## src/rtl/x_pcie_tx_skp_insert.sv

```systemverilog
// -----------------------------------------------------------------------------
// x_pcie_tx_skp_insert
//
// Transmit-side clock tolerance compensation for one PCIe lane. A free-running
// interval counter schedules SKP ordered sets (COM 0xBC followed by SKP_LEN
// SKP 0x1C symbols, all K-symbols). Scheduled sets are queued in a small
// pending counter and inserted into the 8-bit symbol stream only where the
// upstream marks a packet/ordered-set boundary (or the stream is idle). While
// a set is being inserted, the upstream link layer is stalled via in_ready.
// The far-end receiver CTC FIFO relies on these sets arriving on time.
//
// Ports:
//   clk           symbol clock, one symbol per cycle
//   rst           asynchronous active-high reset
//   skp_disable   suppresses SKP scheduling and insertion
//   skp_force     one-cycle pulse requesting one extra SKP ordered set
//   in_valid      upstream symbol valid
//   in_data[7:0]  upstream symbol
//   in_kcntl      upstream K-control flag
//   in_boundary   upstream symbol starts a TLP/DLLP/ordered set
//   in_ready      upstream symbol accepted this cycle (combinational)
//   out_data[7:0] transmit symbol (registered)
//   out_kcntl     transmit K flag (registered)
//   skp_sent      pulse aligned with the last SKP symbol of a set
//   pend_count    number of ordered sets waiting to be inserted
//   pend_overflow pulse when a request is dropped at saturation
// -----------------------------------------------------------------------------
module x_pcie_tx_skp_insert #(
  parameter int SKP_INTERVAL = 1180,
  parameter int SKP_LEN      = 3,
  parameter int MAX_PEND     = 3
) (
  input  logic       clk,
  input  logic       rst,
  input  logic       skp_disable,
  input  logic       skp_force,
  input  logic       in_valid,
  input  logic [7:0] in_data,
  input  logic       in_kcntl,
  input  logic       in_boundary,
  output logic       in_ready,
  output logic [7:0] out_data,
  output logic       out_kcntl,
  output logic       skp_sent,
  output logic [1:0] pend_count,
  output logic       pend_overflow
);

  localparam logic [7:0]  SYM_COM   = 8'hBC;
  localparam logic [7:0]  SYM_SKP   = 8'h1C;
  localparam logic [7:0]  SYM_IDLE  = 8'h00;
  localparam logic [10:0] INTV_LAST = 11'(SKP_INTERVAL - 1);
  localparam logic [2:0]  IDX_LAST  = 3'(SKP_LEN - 1);
  localparam logic [2:0]  PEND_MAX  = 3'(MAX_PEND);

  typedef enum logic [1:0] {
    ST_PASS = 2'd0,
    ST_COM  = 2'd1,
    ST_SKP  = 2'd2
  } state_t;

  state_t      state_r;
  state_t      state_nxt_s;
  logic [10:0] intv_r;
  logic [10:0] intv_nxt_s;
  logic        tick_s;
  logic [2:0]  idx_r;
  logic [2:0]  idx_nxt_s;
  logic [1:0]  pend_r;
  logic [1:0]  pend_nxt_s;
  logic [2:0]  pend_sum_s;
  logic [2:0]  pend_net_s;
  logic        ovf_nxt_s;
  logic        set_done_s;
  logic        start_ins_s;
  logic [7:0]  data_nxt_s;
  logic        k_nxt_s;
  logic        sent_nxt_s;
  logic [7:0]  out_data_r;
  logic        out_kcntl_r;
  logic        skp_sent_r;
  logic        pend_ovf_r;

  // Interval counter: wraps at SKP_INTERVAL-1 and emits the scheduling tick.
  always_comb begin
    intv_nxt_s = intv_r;
    tick_s     = 1'b0;
    if (skp_disable) begin
      intv_nxt_s = 11'd0;
    end else if (intv_r == INTV_LAST) begin
      intv_nxt_s = 11'd0;
      tick_s     = 1'b1;
    end else begin
      intv_nxt_s = intv_r + 11'd1;
    end
  end

  // Last SKP symbol of the current set is being emitted this cycle.
  assign set_done_s = (state_r == ST_SKP) && (idx_r == IDX_LAST);

  // Pending counter: net of tick, force and completion, saturating at MAX_PEND.
  always_comb begin
    pend_sum_s = {1'b0, pend_r} + {2'b00, tick_s} + {2'b00, skp_force};
    pend_net_s = pend_sum_s;
    pend_nxt_s = pend_r;
    ovf_nxt_s  = 1'b0;
    if (set_done_s && (pend_sum_s != 3'd0)) begin
      pend_net_s = pend_sum_s - 3'd1;
    end else begin
      pend_net_s = pend_sum_s;
    end
    // Disabling only discards the backlog once no set is in flight.
    if (skp_disable && (state_r == ST_PASS)) begin
      pend_nxt_s = 2'd0;
      ovf_nxt_s  = 1'b0;
    end else if (pend_net_s > PEND_MAX) begin
      pend_nxt_s = PEND_MAX[1:0];
      ovf_nxt_s  = 1'b1;
    end else begin
      pend_nxt_s = pend_net_s[1:0];
      ovf_nxt_s  = 1'b0;
    end
  end

  // Insertion may start only at a boundary symbol or when upstream is idle.
  assign start_ins_s = (state_r == ST_PASS) && (pend_r != 2'd0) && !skp_disable &&
                       (!in_valid || in_boundary);
  assign in_ready    = (state_r == ST_PASS) && !start_ins_s;

  // Next-state and next-symbol selection. The COM symbol is registered on the
  // PASS decision, so PASS jumps straight to SKP; the COM state is only used
  // for back-to-back sets.
  always_comb begin
    state_nxt_s = state_r;
    idx_nxt_s   = idx_r;
    data_nxt_s  = SYM_IDLE;
    k_nxt_s     = 1'b0;
    sent_nxt_s  = 1'b0;
    case (state_r)
      ST_PASS: begin
        if (start_ins_s) begin
          data_nxt_s  = SYM_COM;
          k_nxt_s     = 1'b1;
          state_nxt_s = ST_SKP;
          idx_nxt_s   = 3'd0;
        end else if (in_valid) begin
          data_nxt_s = in_data;
          k_nxt_s    = in_kcntl;
        end else begin
          data_nxt_s = SYM_IDLE;
          k_nxt_s    = 1'b0;
        end
      end
      ST_COM: begin
        data_nxt_s  = SYM_COM;
        k_nxt_s     = 1'b1;
        state_nxt_s = ST_SKP;
        idx_nxt_s   = 3'd0;
      end
      ST_SKP: begin
        data_nxt_s = SYM_SKP;
        k_nxt_s    = 1'b1;
        if (idx_r == IDX_LAST) begin
          sent_nxt_s = 1'b1;
          idx_nxt_s  = 3'd0;
          // Chain the next set without a gap if work remains.
          if ((pend_nxt_s != 2'd0) && !skp_disable) begin
            state_nxt_s = ST_COM;
          end else begin
            state_nxt_s = ST_PASS;
          end
        end else begin
          idx_nxt_s = idx_r + 3'd1;
        end
      end
      default: begin
        state_nxt_s = ST_PASS;
        idx_nxt_s   = 3'd0;
      end
    endcase
  end

  // State, counters and registered outputs.
  always_ff @(posedge clk or posedge rst) begin
    if (rst) begin
      state_r     <= ST_PASS;
      intv_r      <= 11'd0;
      idx_r       <= 3'd0;
      pend_r      <= 2'd0;
      out_data_r  <= 8'h00;
      out_kcntl_r <= 1'b0;
      skp_sent_r  <= 1'b0;
      pend_ovf_r  <= 1'b0;
    end else begin
      state_r     <= state_nxt_s;
      intv_r      <= intv_nxt_s;
      idx_r       <= idx_nxt_s;
      pend_r      <= pend_nxt_s;
      out_data_r  <= data_nxt_s;
      out_kcntl_r <= k_nxt_s;
      skp_sent_r  <= sent_nxt_s;
      pend_ovf_r  <= ovf_nxt_s;
    end
  end

  assign out_data      = out_data_r;
  assign out_kcntl     = out_kcntl_r;
  assign skp_sent      = skp_sent_r;
  assign pend_count    = pend_r;
  assign pend_overflow = pend_ovf_r;

  x_pcie_tx_skp_insert_chk #(
    .MAX_PEND (MAX_PEND)
  ) u_chk (
    .clk           (clk),
    .rst           (rst),
    .out_data      (out_data_r),
    .out_kcntl     (out_kcntl_r),
    .skp_sent      (skp_sent_r),
    .pend_count    (pend_r),
    .pend_overflow (pend_ovf_r)
  );

endmodule

// -----------------------------------------------------------------------------
// x_pcie_tx_skp_insert_chk
//
// Property checker for the SKP inserter outputs.
// Ports: clk, rst, and the registered outputs of the inserter.
// -----------------------------------------------------------------------------
module x_pcie_tx_skp_insert_chk #(
  parameter int MAX_PEND = 3
) (
  input logic       clk,
  input logic       rst,
  input logic [7:0] out_data,
  input logic       out_kcntl,
  input logic       skp_sent,
  input logic [1:0] pend_count,
  input logic       pend_overflow
);

  localparam logic [1:0] PEND_MAX = 2'(MAX_PEND);

  // Completion pulse always accompanies a SKP K-symbol on the wire.
  a_sent_on_skp: assert property (@(posedge clk) disable iff (rst)
    skp_sent |-> (out_kcntl && (out_data == 8'h1C)));

  // Pending count never exceeds its saturation limit.
  a_pend_bound: assert property (@(posedge clk) disable iff (rst)
    pend_count <= PEND_MAX);

  // A dropped request can only happen with the counter saturated.
  a_ovf_sat: assert property (@(posedge clk) disable iff (rst)
    pend_overflow |-> (pend_count == PEND_MAX));

endmodule

```

## config.mk

```make
export PLATFORM = asap7
export DESIGN_NAME = x_pcie_tx_skp_insert
export DESIGN_NICKNAME = d
export VERILOG_FILES = /design/src/rtl/x_pcie_tx_skp_insert.sv
export SDC_FILE = /design/constraint.sdc
export NUM_CORES = 1
export LEC_CHECK = 0
export BUFFER_PORTS_ARGS = -buffer_cell BUFx4_ASAP7_75t_R
export CAP_MARGIN = 25
export CORE_MARGIN = 2
export CORE_UTILIZATION = 50
export CORNER = WC
export DETAILED_ROUTE_END_ITERATION = 7
export GPL_TIMING_DRIVEN = 0
export PLACE_DENSITY = 0.71
export SLEW_MARGIN = 20
export SYNTH_ARGS = -nofsm -noshare
export SYNTH_HDL_FRONTEND = slang
export SYNTH_SLANG_ARGS = --single-unit
```

## constraint.sdc

```tcl
# times in ps, capacitances in fF
create_clock -name clk -period 666 [get_ports clk]
set_input_delay 0 -clock clk [delete_from_list [all_inputs] [get_ports clk]]
set_output_delay 0 -clock clk [all_outputs]
set_load 1 [all_outputs]
```

# Word-level counts from Yosys, hierarchy flattened
# Index checks and enable logic that the tools add are counted.
# word_totals
ff_bits	29
inputBits	15
output_inout_bits	14
word_cells	62
# classes
n_addsub	5
magnitude_cmp	1
n_eq_ne	6
n_mux	24
reduce_logical	18
# ops
op	count
$pmux W8 S3	1
$mux W11	2
$mux W8	2
$add A11 B1 Y11 const B	1
$eq A11 B11 Y1 const B	1
$mux W1	9
$mux W3	3
$logic_and A1 B1 Y1	8
$mux W2	4
$pmux W2 S3	1
$pmux W3 S2	1
$reduce_bool A2 Y1	2
$add A2 B1 Y3	1
$add A3 B1 Y3	1
$add A3 B1 Y3 const B	1
$eq A3 B2 Y1 const B	1
$gt A3 B2 Y1 const B	1
$logic_not A1 Y1	3
$reduce_bool A3 Y1	1
$sub A3 B1 Y3 const B	1
$eq A2 B1 Y1 const B	1
$eq A2 B2 Y1 const B	1
$logic_not A2 Y1	1
$ne A2 B1 Y1 const B	1
5 further kinds	5

# Longest topological paths before layout
# Gate-level depths: netlist (run 1).
# depth
word_depth	16
mapped_depth	7

# Worst setup path before layout (run 1)
# No wires, ideal clock.
# synth_timing
path_kind	register to register
startpoint	register intv_r[0]
endpoint	register pend_r[0], in the netlist pend_count[0]
setup_ps	34.6
arrival_ps	548.5
required_time_ps	631.4
path_slack_ps	82.8
stages_incl_launch_ff	8
n_path_buf	0
cell_sequence	DFFASRHQNx1 -> OR4x1 -> OR5x1 -> OR2x2 -> FAx1 -> OR5x1 -> AOI21x1 -> OA31x2
# synth_between
elab_chain_cells	11
elab_cells_between_ends	12
classes_between	add/sub: 3; order compare: 1; eq/ne: 1; mux: 5; reduce/logical: 2
# synth_rtl
item	line	text
from (decl)	64	logic [10:0] intv_r;
from (signal assigned)	196	intv_r <= intv_nxt_s;
$eq A11 B11 Y1 *	90	end else if (intv_r == INTV_LAST) begin
$mux W1 *	90	
$mux W1 *	88	if (skp_disable) begin
$add A2 B1 Y3 *	103	pend_sum_s = {1'b0, pend_r} + {2'b00, tick_s} + {2'b00, skp_force};
$add A3 B1 Y3 *	103	
parallel branches: the longest is 2 deep, another holds $sub A3 B1 Y3	n/a	
$mux W3 *	107	if (set_done_s && (pend_sum_s != 3'd0)) begin
$gt A3 B2 Y1	116	end else if (pend_net_s > PEND_MAX) begin
$mux W2 *	116	
$mux W2 *	113	if (skp_disable && (state_r == ST_PASS)) begin
named net pend_nxt_s[0]	70	logic [1:0] pend_nxt_s;
to (signal assigned)	198	pend_r <= pend_nxt_s;
to (decl)	69	logic [1:0] pend_r;
# Mark *: on every way through the listed nets, which the timed path passes.
# A chain may end at the register's enable or synchronous reset.

# Worst setup path after layout (run 1)
# Ends and elaborated chain as after synthesis.

==> out/metrics.cfg, run 1 <==
[run_status]
status=finished clean

[sta]
fin_crit_sh_pct=95.0
max_clock_freq_ghz=1.58
hold_violations=0
worstMarginPinSlew_ps=140
slew_headroom_pct=56.2
fin_tns_setup_ps=0
rsz0062_at_grt=no
slew_violations=0
fin_ws_ps=33.3
finalSetupViolCount=0
finalClockSkew_ps=6.57
min_period_ps=633

[power]
max-vdd-ir-drop_uv=1990
power_density_nw_per_um2=4660
power_leakage_uw=0.296

[grt]
use_m3_pct=9.36
grt_usage_pct=4.71
grt_start_max_net_pins=18
grt_use_m4_pct=2.66
globalRoutem2Util_pct=9.60
busiest_layer=M2
grt_pass1_wl_um=670
grt.overflow.total=0
grt_pass1_vias=1420

[routing]
antenna_left=0
wirelength_um=399
m2Wirelength_um=148
wl_m3_um=197
drt-pass1-iter-count=2
vias_per_cell=5.51
wl_m4_um=39
wl_per_cell_um=1.51
dr_total_vias=1459
drc_errors=0
dr.first_iter.drc_count=24

[synthesis]
synth-simple-area-share_pct=25.2
synth_compound_area_share_pct=10.2
synth_seq_cells=29
syn_inst=139
synth_comb_area_leader=simple AND/OR/NAND/NOR gates
synth.distinct_cells=32
synth_fa_ha_area_share_pct=1.58
syn_area_per_cell_um2=0.153
yosysSeqAreaShare_pct=51.8
synth_xor_area_share_pct=3.02
syn-cell-area_um2=21.2
ys_warn_count=1

[critical_path]
r2r_slack_ps=33
path_class=reg2reg
r2r-end=pend_count[0]$_DFF_PP0_
crit_top_cell=OR5x1
cpPeakStageDelay_ps=128
r2r-start=intv_r[0]$_DFF_PP0_
worstPathRequired_ps=710
endpoint_kind=register
critPathSlowestCell=DFFASRHQNx1
critPathMaxFanout=6
rr_worst_depth=7
startpoint_type=register
cp_data_arrival_time_ps=676
crit_path_cell_trace=OR4x1 > OR5x1 > OR2x2 > FAx1 > OR5x1 > AOI21x1 > OA31x2

[place]
portBuffers=27
place_ws_ps=41.2
dp_hpwl_um=315
globalplace.congestion=0.527

[final_layout]
filler_cell_count=211
fin_nets=235
seq_area_um2=11.0
antenna_cells=0
drive_gt1_share_pct=43.8
area_growth_pct=34.8
multi_input_area_um2=8.49

[clock_tree]
clock-sinks=29
h-tree-depth=2
cts_buffers=5
cts_tree=done
clock_latency_ps=72
clockBufferDepth=2
clk_pin_slew_ps=39
post-cts-setup-buffers=0
root_buffer=BUFx2

[floorplan]
start_util_pct=53.2
coreArea_um2=39.9
die_h_um=10.5
rows=23
io-pin-count=29
die_w_um=10.5
dieArea_um2=111

[job]
drv_cap=0

[min_path]
min_path_type=in2async

-- where the power goes --
group / internal, µW / leakage, µW / switching (µW) / total, µW
clock: 11.0 / 0.00896 / 12.2 / 23.3
combinational: 33.9 / 0.225 / 26.9 / 61.1
sequential: 43.7 / 0.0617 / 5.41 / 49.2
-- flip-flops by register name, summed over array words and instances (netlist names) --
name and flops:
state_r 2, pend_overflow 1, out_kcntl 1, intv_r 11, pend_count 2, skp_sent 1
out_data 8, idx_r 3
-- synthesized netlist by cell type --
library cell | count | share of area, %
OR2x2 | 4 | 1.6
AND4x1 | 1 | 0.48
AO32x1 | 1 | 0.55
NAND3x2 | 1 | 1.4
OAI21x1 | 3 | 1.6
OA31x2 | 1 | 1.0
AO21x1 | 4 | 1.6
BUFx6f | 1 | 0.69
OR4x1 | 5 | 2.4
INVx1 | 23 | 4.7
BUFx2 | 2 | 0.69
DFFASRHQNx1 | 29 | 52
OA21x2 | 6 | 2.9
TIEHIx1 | 1 | 0.21
NAND3x1 | 1 | 0.75
MAJx2 | 1 | 0.62
INVx5 | 1 | 0.48
AND2x2 | 13 | 5.4
FAx1 | 1 | 0.96
AND3x1 | 11 | 4.5
OR5x1 | 3 | 1.6
XOR2x2 | 4 | 3.0
BUFx3 | 3 | 1.2
AOI21x1 | 1 | 0.55
INVx2 | 1 | 0.27
AND5x2 | 1 | 1.4
AO221x2 | 1 | 0.75
OR3x1 | 3 | 1.2
NAND2x1 | 7 | 2.9
NOR2x1 | 2 | 0.82
AND2x4 | 1 | 0.69
OA211x2 | 2 | 1.1
-- repair_timing --
action / in CTS / in global routing
hold endpoints to repair: 23 / 0
gates resized for setup: 0 / 0
hold buffers: 17 / 0
-- area by class of cell --
type                            instances  share of cell area [%]
Clock buffer                            7                    2.14
Multi-Input combinational cell         78                    29.6
Inverter                               25                    4.12
Timing Repair Buffer                   45                    14.7
Tap cell                               46                    4.68
Tie cell                               29                    4.43
Buffer                                  6                    1.93
Sequential cell                        29                    38.4
-- worst max-delay path, delay by kind of cell, from the launching register on --
| kind | cells | cell delay (ps) |
|---|---|---|
| fa+ha+maj | 1 | 120 |
| compound gates | 2 | 71 |
| simple gates | 4 | 284 |
| flops | 1 | 128 |
-- metal layers --
layer	part of all wire, %	up-vias
M1	-	579
M2	37	786
M3	49	77
M4	9.8	17
M5	3.5	0
M6	0	0
M7	0	-
-- placed cells by master (no fill, tap or decap) --
| cell type | count |
|---|---|
| OR2x2 | 4 |
| BUFx10 | 1 |
| FAx1 | 1 |
| NAND3x1 | 1 |
| INVx2 | 2 |
| AND3x1 | 11 |
| OAI21x1 | 3 |
| AND2x4 | 1 |
| OA211x2 | 2 |
| BUFx6f | 1 |
| OR3x1 | 3 |
| INVx5 | 1 |
| BUFx4 | 27 |
| OR5x1 | 3 |
| NAND3x2 | 1 |
| INVx1 | 22 |
| DFFASRHQNx1 | 29 |
| AO221x2 | 1 |
| AOI21x1 | 1 |
| TIEHIx1 | 29 |
| NAND2x1 | 7 |
| MAJx2 | 1 |
| AO32x1 | 1 |
| NOR2x1 | 2 |
| OR4x1 | 5 |
| BUFx8 | 1 |
| BUFx3 | 3 |
| AND2x2 | 13 |
| AO21x1 | 4 |
| OA31x2 | 1 |
| BUFx2 | 25 |
| AND4x1 | 1 |
| AND5x2 | 1 |
| OA21x2 | 6 |
| XOR2x2 | 4 |
-- through the flow --
| step | instance area, µm² | power (µW) | cells | utilization, % | hold slack, ps |
|---|---|---|---|---|---|
| after floorplan | 22.5 | 92.2 | 167 | - | 1.65 |
| after CTS | 28.6 | 135 | 265 | 71.8 | 2.17 |
| final | 28.6 | 134 | 265 | 71.8 | 4.90 |
| after global placement | 26.6 | 109 | 240 | 66.6 | 30.1 |
| after detailed placement | 26.8 | 110 | 241 | 67.1 | 31.7 |
| after global routing | 28.6 | 140 | 265 | 71.8 | 0.188 |
-- cells by family after synthesis --
family	after synthesis
other cells	1
simple gates	53
compound gates	19
fa+ha+maj	2
buf+inv	31
flops	29
xor+xnor	4
-- worst max-delay path by stage --
stage,depth (start not counted),from,end
3_3_place_gp,7,intv_r[0]$_DFF_PP0_,pend_count[0]$_DFF_PP0_
2_1_floorplan,7,intv_r[0]$_DFF_PP0_,pend_count[0]$_DFF_PP0_
5_1_grt,7,intv_r[0]$_DFF_PP0_,pend_count[0]$_DFF_PP0_
4_1_cts,7,intv_r[0]$_DFF_PP0_,pend_count[0]$_DFF_PP0_
3_5_place_dp,7,intv_r[0]$_DFF_PP0_,pend_count[0]$_DFF_PP0_
6_report,7,intv_r[0]$_DFF_PP0_,pend_count[0]$_DFF_PP0_
Power figures use the tool's default switching activity.
==> run 2, diff against run 1 <==
--- a/config.mk
+++ b/config.mk
@@ -13,6 +13,7 @@
 export DETAILED_ROUTE_END_ITERATION = 7
 export GPL_TIMING_DRIVEN = 0
 export PLACE_DENSITY = 0.71
+export RECOVER_POWER = 50
 export SLEW_MARGIN = 20
 export SYNTH_ARGS = -nofsm -noshare
 export SYNTH_HDL_FRONTEND = slang
==> run 2 against run 1 <==
Hold slack better by 1.3 ps. Sequential share of layout area up 0.20 points. Die area unchanged. First-iteration DRC count down 4.2%. Cell count unchanged. Worst setup slack better by 0.65 ps. Total power down 0.12%. Fmax up 0.10%. Design area down 0.51%. Register-to-register slack about the same. Largest cell class unchanged.
==> out/metrics.cfg, run 2 (synthesized netlist as in run 1, its figures left out) <==
[place]
placed_area_um2=26.8
dpl.cell_count=241
dp_hpwl_um=315
globalplace.congestion=0.527
portBuffers=27

[final_layout]
area_growth_pct=34.1
multi_input_area_um2=8.49
seq_area_um2=11.0
antenna_cells=0
filler_cell_count=215
layout_common_cells=DFFASRHQNx1 (29), TIEHIx1 (29), BUFx4 (27), BUFx2 (26), INVx1 (23)
largest-register=intv_r
fin_nets=235
largest_reg_flops=11
drive_gt1_share_pct=43.4
finalInstanceArea_um2=28.5
layout.cells.non_filler=265

[floorplan]
die_w_um=10.5
die_h_um=10.5
io-pin-count=29
coreArea_um2=39.9
start_util_pct=53.2
dieArea_um2=111
rows=23

[power]
max-vdd-ir-drop_uv=1990
clock_power_share_pct=17.5
p_switching_uw=44.6
power_leakage_uw=0.292
switching_share_pct=33.4
cell_internal_pwr_uw=88.5
seq_power_share_pct=36.9
power_density_nw_per_um2=4680
total_power_uw=133
comb_power_share_pct=45.6

[min_path]
min-delay-start=in_valid
min_to=out_data[0]$_DFF_PP0_
min_path_type=in2reg
holdPathStages=4

[sta]
fin_crit_sh_pct=94.9
slew_violations=0
worstMarginPinSlew_ps=163
min_period_ps=632
finalSetupViolCount=0
fin_tns_setup_ps=0
rsz0062_at_grt=no
max_clock_freq_ghz=1.58
hold_violations=0
finalClockSkew_ps=6.77
slew_headroom_pct=49.2

[clock_tree]
clockBufferDepth=2
cts_buffers=5
ctsHoldBuffers=17
root_buffer=BUFx2
clock-sinks=29
cts.repair.resized=0
clk_pin_slew_ps=40
clock_latency_ps=72
post-cts-setup-buffers=0
cts_tree=done
h-tree-depth=2

[critical_path]
rr_worst_depth=7
cp.depth=7
r2r_slack_ps=34
r2r-end=pend_count[0]$_DFF_PP0_
worstPathRequired_ps=710
crit_family=simple AND/OR/NAND/NOR gates
critPathMaxFanout=6
crit_path_cell_trace=OR4x1 > OR5x1 > OR2x2 > FAx1 > OR5x1 > AOI21x1 > OA31x2
crit_buf_inv=0
critPathSlowestCell=DFFASRHQNx1
endpoint_kind=register
r2r-start=intv_r[0]$_DFF_PP0_
cpPeakStageDelay_ps=128
startpoint_type=register
cp_data_arrival_time_ps=677
path_class=reg2reg
crit_top_cell=OR5x1

[routing]
dr.first_iter.drc_count=23
wirelength_um=400
wl_per_cell_um=1.51
dr_total_vias=1465
drc_errors=0
vias_per_cell=5.53
drt-pass1-iter-count=2
antenna_left=0

[grt]
grt_pass1_wl_um=670
grt_start_max_net_pins=18
grt.overflow.total=0
grt_pass1_vias=1420
grt_usage_pct=4.71

[job]
drv_cap=0

[run_status]
status=finished clean

[run 2: area by class of cell]
type,count,area share (%)
tie,29,4.45
inverter,25,4.09
sequential,29,38.6
clock buffer,7,2.15
multi-input combinational,78,29.8
timing repair buffer,45,14.3
buffer,6,1.94
tap,46,4.71
[run 2: power by group through the flow]
stage / Clock, µW / Combinational [µW] / Sequential (µW)
2_1_floorplan: 0 / 42.8 / 49.5
3_3_place_gp: 0 / 58.9 / 50.0
3_5_place_dp: 0 / 60.2 / 50.2
4_1_cts: 23.7 / 61.8 / 49.2
5_1_grt: 25.4 / 64.7 / 49.8
6_report: 23.3 / 60.9 / 49.1
[run 2: worst max-delay path by stage]
stage / start / end / slack (ps)
6_report: intv_r[0]$_DFF_PP0_ / pend_count[0]$_DFF_PP0_ / 34
5_1_grt: intv_r[0]$_DFF_PP0_ / pend_count[0]$_DFF_PP0_ / 12
4_1_cts: intv_r[0]$_DFF_PP0_ / pend_count[0]$_DFF_PP0_ / 33
3_5_place_dp: intv_r[0]$_DFF_PP0_ / pend_count[0]$_DFF_PP0_ / 41
3_3_place_gp: intv_r[0]$_DFF_PP0_ / pend_count[0]$_DFF_PP0_ / 51
2_1_floorplan: intv_r[0]$_DFF_PP0_ / pend_count[0]$_DFF_PP0_ / 83
[run 2: layer usage]
metal / global-route usage (%) / wire [µm]
M2: 9.60 / 149
M3: 9.36 / 198
M4: 2.66 / 37
M5: 1.39 / 14
M6: 0 / 0
M7: 0 / 0
[run 2: through the flow]
step / hold slack [ps] / utilization (%) / setup WS [ps]
4_1_cts: 2.17 / 71.8 / 32.6
5_1_grt: 1.82 / 71.4 / 11.9
3_5_place_dp: 31.7 / 67.1 / 41.2
3_3_place_gp: 30.1 / 66.6 / 50.7
6_report: 6.17 / 71.4 / 34.0
2_1_floorplan: 1.65 / - / 82.8
[run 2: worst reg2reg max path, stage by stage, from the launching register on]
cell and delay, ps:
DFFASRHQNx1 128, OR4x1 69, OR5x1 77, OR2x2 43, FAx1 120, OR5x1 97
AOI21x1 28, OA31x2 43
==> run 3, diff against run 2 <==
--- a/config.mk
+++ b/config.mk
@@ -12,7 +12,7 @@
 export CORNER = WC
 export DETAILED_ROUTE_END_ITERATION = 7
 export GPL_TIMING_DRIVEN = 0
-export PLACE_DENSITY = 0.71
+export PLACE_DENSITY_LB_ADDON = 0.15
 export RECOVER_POWER = 50
 export SLEW_MARGIN = 20
 export SYNTH_ARGS = -nofsm -noshare
==> run 3 against run 2 <==
First-iteration DRC count rose to 2.6 times the previous value. Critical path depth did not move. Die area did not move. Clock skew fell by 0.38 ps. Global-route usage fell by 0.17 points. Worst setup slack improved by 0.81 ps. Register-to-register slack barely moved. Wire length fell by 1.5%. Design area did not move. Critical path type unchanged. Critical endpoint unchanged. Highest routed layer unchanged.
==> out/metrics.cfg, run 3 (synthesized netlist as in run 1, its figures left out) <==
[critical_path]
rr_worst_depth=7
r2r-start=intv_r[0]$_DFF_PP0_
r2r_slack_ps=35
r2r-end=pend_count[0]$_DFF_PP0_
crit_top_cell=OR5x1
critPathMaxFanout=6
worstPathRequired_ps=711
cpPeakStageDelay_ps=129
critPathSlowestCell=DFFASRHQNx1
path_class=reg2reg
startpoint_type=register
endpoint_kind=register
cp_data_arrival_time_ps=677
crit_path_cell_trace=OR4x1 > OR5x1 > OR2x2 > FAx1 > OR5x1 > AOI21x1 > OA31x2

[min_path]
min_path_type=in2reg
min_to=out_data[6]$_DFF_PP0_
min-delay-start=in_valid
holdPathStages=4

[sta]
fin_crit_sh_pct=94.8
max_clock_freq_ghz=1.58
fin_tns_setup_ps=0
rsz0062_at_grt=no
finalClockSkew_ps=6.39
slew_headroom_pct=50.0
slew_violations=0
timing.hold.ws_ps=6.81
hold_violations=0
finalSetupViolCount=0
worstMarginPinSlew_ps=160
min_period_ps=631

[clock_tree]
clk_pin_slew_ps=39
cts_tree=done
cts_buffers=5
h-tree-depth=2
post-cts-setup-buffers=0
clock_latency_ps=72
clockBufferDepth=2
cts.repair.resized=0
root_buffer=BUFx2
clock-sinks=29
ctsHoldBuffers=17

[place]
globalplace.congestion=0.501
portBuffers=27
dp_hpwl_um=308

[routing]
wl_per_cell_um=1.49
drt-pass1-iter-count=2
vias_per_cell=5.58
wirelength_um=394
dr_total_vias=1478
dr.first_iter.drc_count=60
antenna_left=0
drc_errors=0

[final_layout]
largest_reg_flops=11
area_growth_pct=34.1
fin_nets=235
antenna_cells=0
layout_common_cells=DFFASRHQNx1 (29), TIEHIx1 (29), BUFx4 (27), BUFx2 (26), INVx1 (23)
filler_cell_count=205
drive_gt1_share_pct=43.4
largest-register=intv_r

[power]
clock_power_share_pct=17.5
power_leakage_uw=0.292
power_density_nw_per_um2=4700
p_switching_uw=45.2
cell_internal_pwr_uw=88.5
max-vdd-ir-drop_uv=2230
seq_power_share_pct=36.7
comb_power_share_pct=45.8
switching_share_pct=33.8

[run_status]
status=finished clean

[floorplan]
die_w_um=10.5
io-pin-count=29
rows=23
dieArea_um2=111
coreArea_um2=39.9
die_h_um=10.5
start_util_pct=53.2

[grt]
grt.overflow.total=0
grt_pass1_wl_um=658
grt_start_max_net_pins=18
grt_pass1_vias=1449
grt_usage_pct=4.54

[job]
drv_cap=0

## run 3: cell counts in the layout (fill, tap and decap cells not counted)
No cell type changed its count.
## run 3: power groups by stage
| stage | sequential (µW) | clock, µW | combinational [µW] |
|---|---|---|---|
| floorplan | 49.5 | 0 | 42.8 |
| global placement | 50.0 | 0 | 58.9 |
| detailed placement | 50.2 | 0 | 60.3 |
| CTS | 49.2 | 23.9 | 62.0 |
| global route | 49.7 | 25.4 | 64.6 |
| finish | 49.2 | 23.4 | 61.3 |
## run 3: stage by stage
step / instance area (µm²) / worst slack (ps) / total power (µW) / utilization (%) / std cells
after floorplan: 22.5 / 82.8 / 92.2 / - / 167
after global placement: 26.6 / 52.9 / 109 / 66.6 / 240
after detailed placement: 26.8 / 48.3 / 111 / 67.2 / 241
after CTS: 28.7 / 42.3 / 135 / 71.8 / 265
after global routing: 28.5 / 24.1 / 140 / 71.4 / 265
final: 28.5 / 34.8 / 134 / 71.4 / 265
## run 3: area by class of cell
class	count	area, µm²	share of cell area [%]
buffer	6	0.554	1.94
tap	46	1.34	4.71
inverter	25	1.17	4.09
timing repair buffer	45	4.07	14.3
sequential	29	11.0	38.6
tie	29	1.27	4.45
multi-input combinational	78	8.49	29.8
clock buffer	7	0.612	2.15
## run 3: worst max-delay path, delay by kind of cell, from the launching register on
family          cells  cell delay (ps)
compound gates      2               70
fa+ha+maj           1              118
flops               1              129
simple gates        4              287
## run 3: worst max path at each step
stage               depth (start not counted)           startpoint                 endpoint
CTS                                         7  intv_r[0]$_DFF_PP0_  pend_count[0]$_DFF_PP0_
global route                                7  intv_r[0]$_DFF_PP0_  pend_count[0]$_DFF_PP0_
finish                                      7  intv_r[0]$_DFF_PP0_  pend_count[0]$_DFF_PP0_
global placement                            7  intv_r[0]$_DFF_PP0_  pend_count[0]$_DFF_PP0_
detailed placement                          7  intv_r[0]$_DFF_PP0_  pend_count[0]$_DFF_PP0_
floorplan                                   7  intv_r[0]$_DFF_PP0_  pend_count[0]$_DFF_PP0_
## run 3: metal layers
| metal | routed length [µm] | GRT usage [%] | vias up |
|---|---|---|---|
| M1 | - | - | 578 |
| M3 | 189 | 8.86 | 75 |
| M5 | 19 | 1.57 | 0 |
| M2 | 147 | 9.21 | 807 |
| M6 | 0 | 0 | 0 |
| M4 | 38 | 2.59 | 18 |
| M7 | 0 | 0 | - |
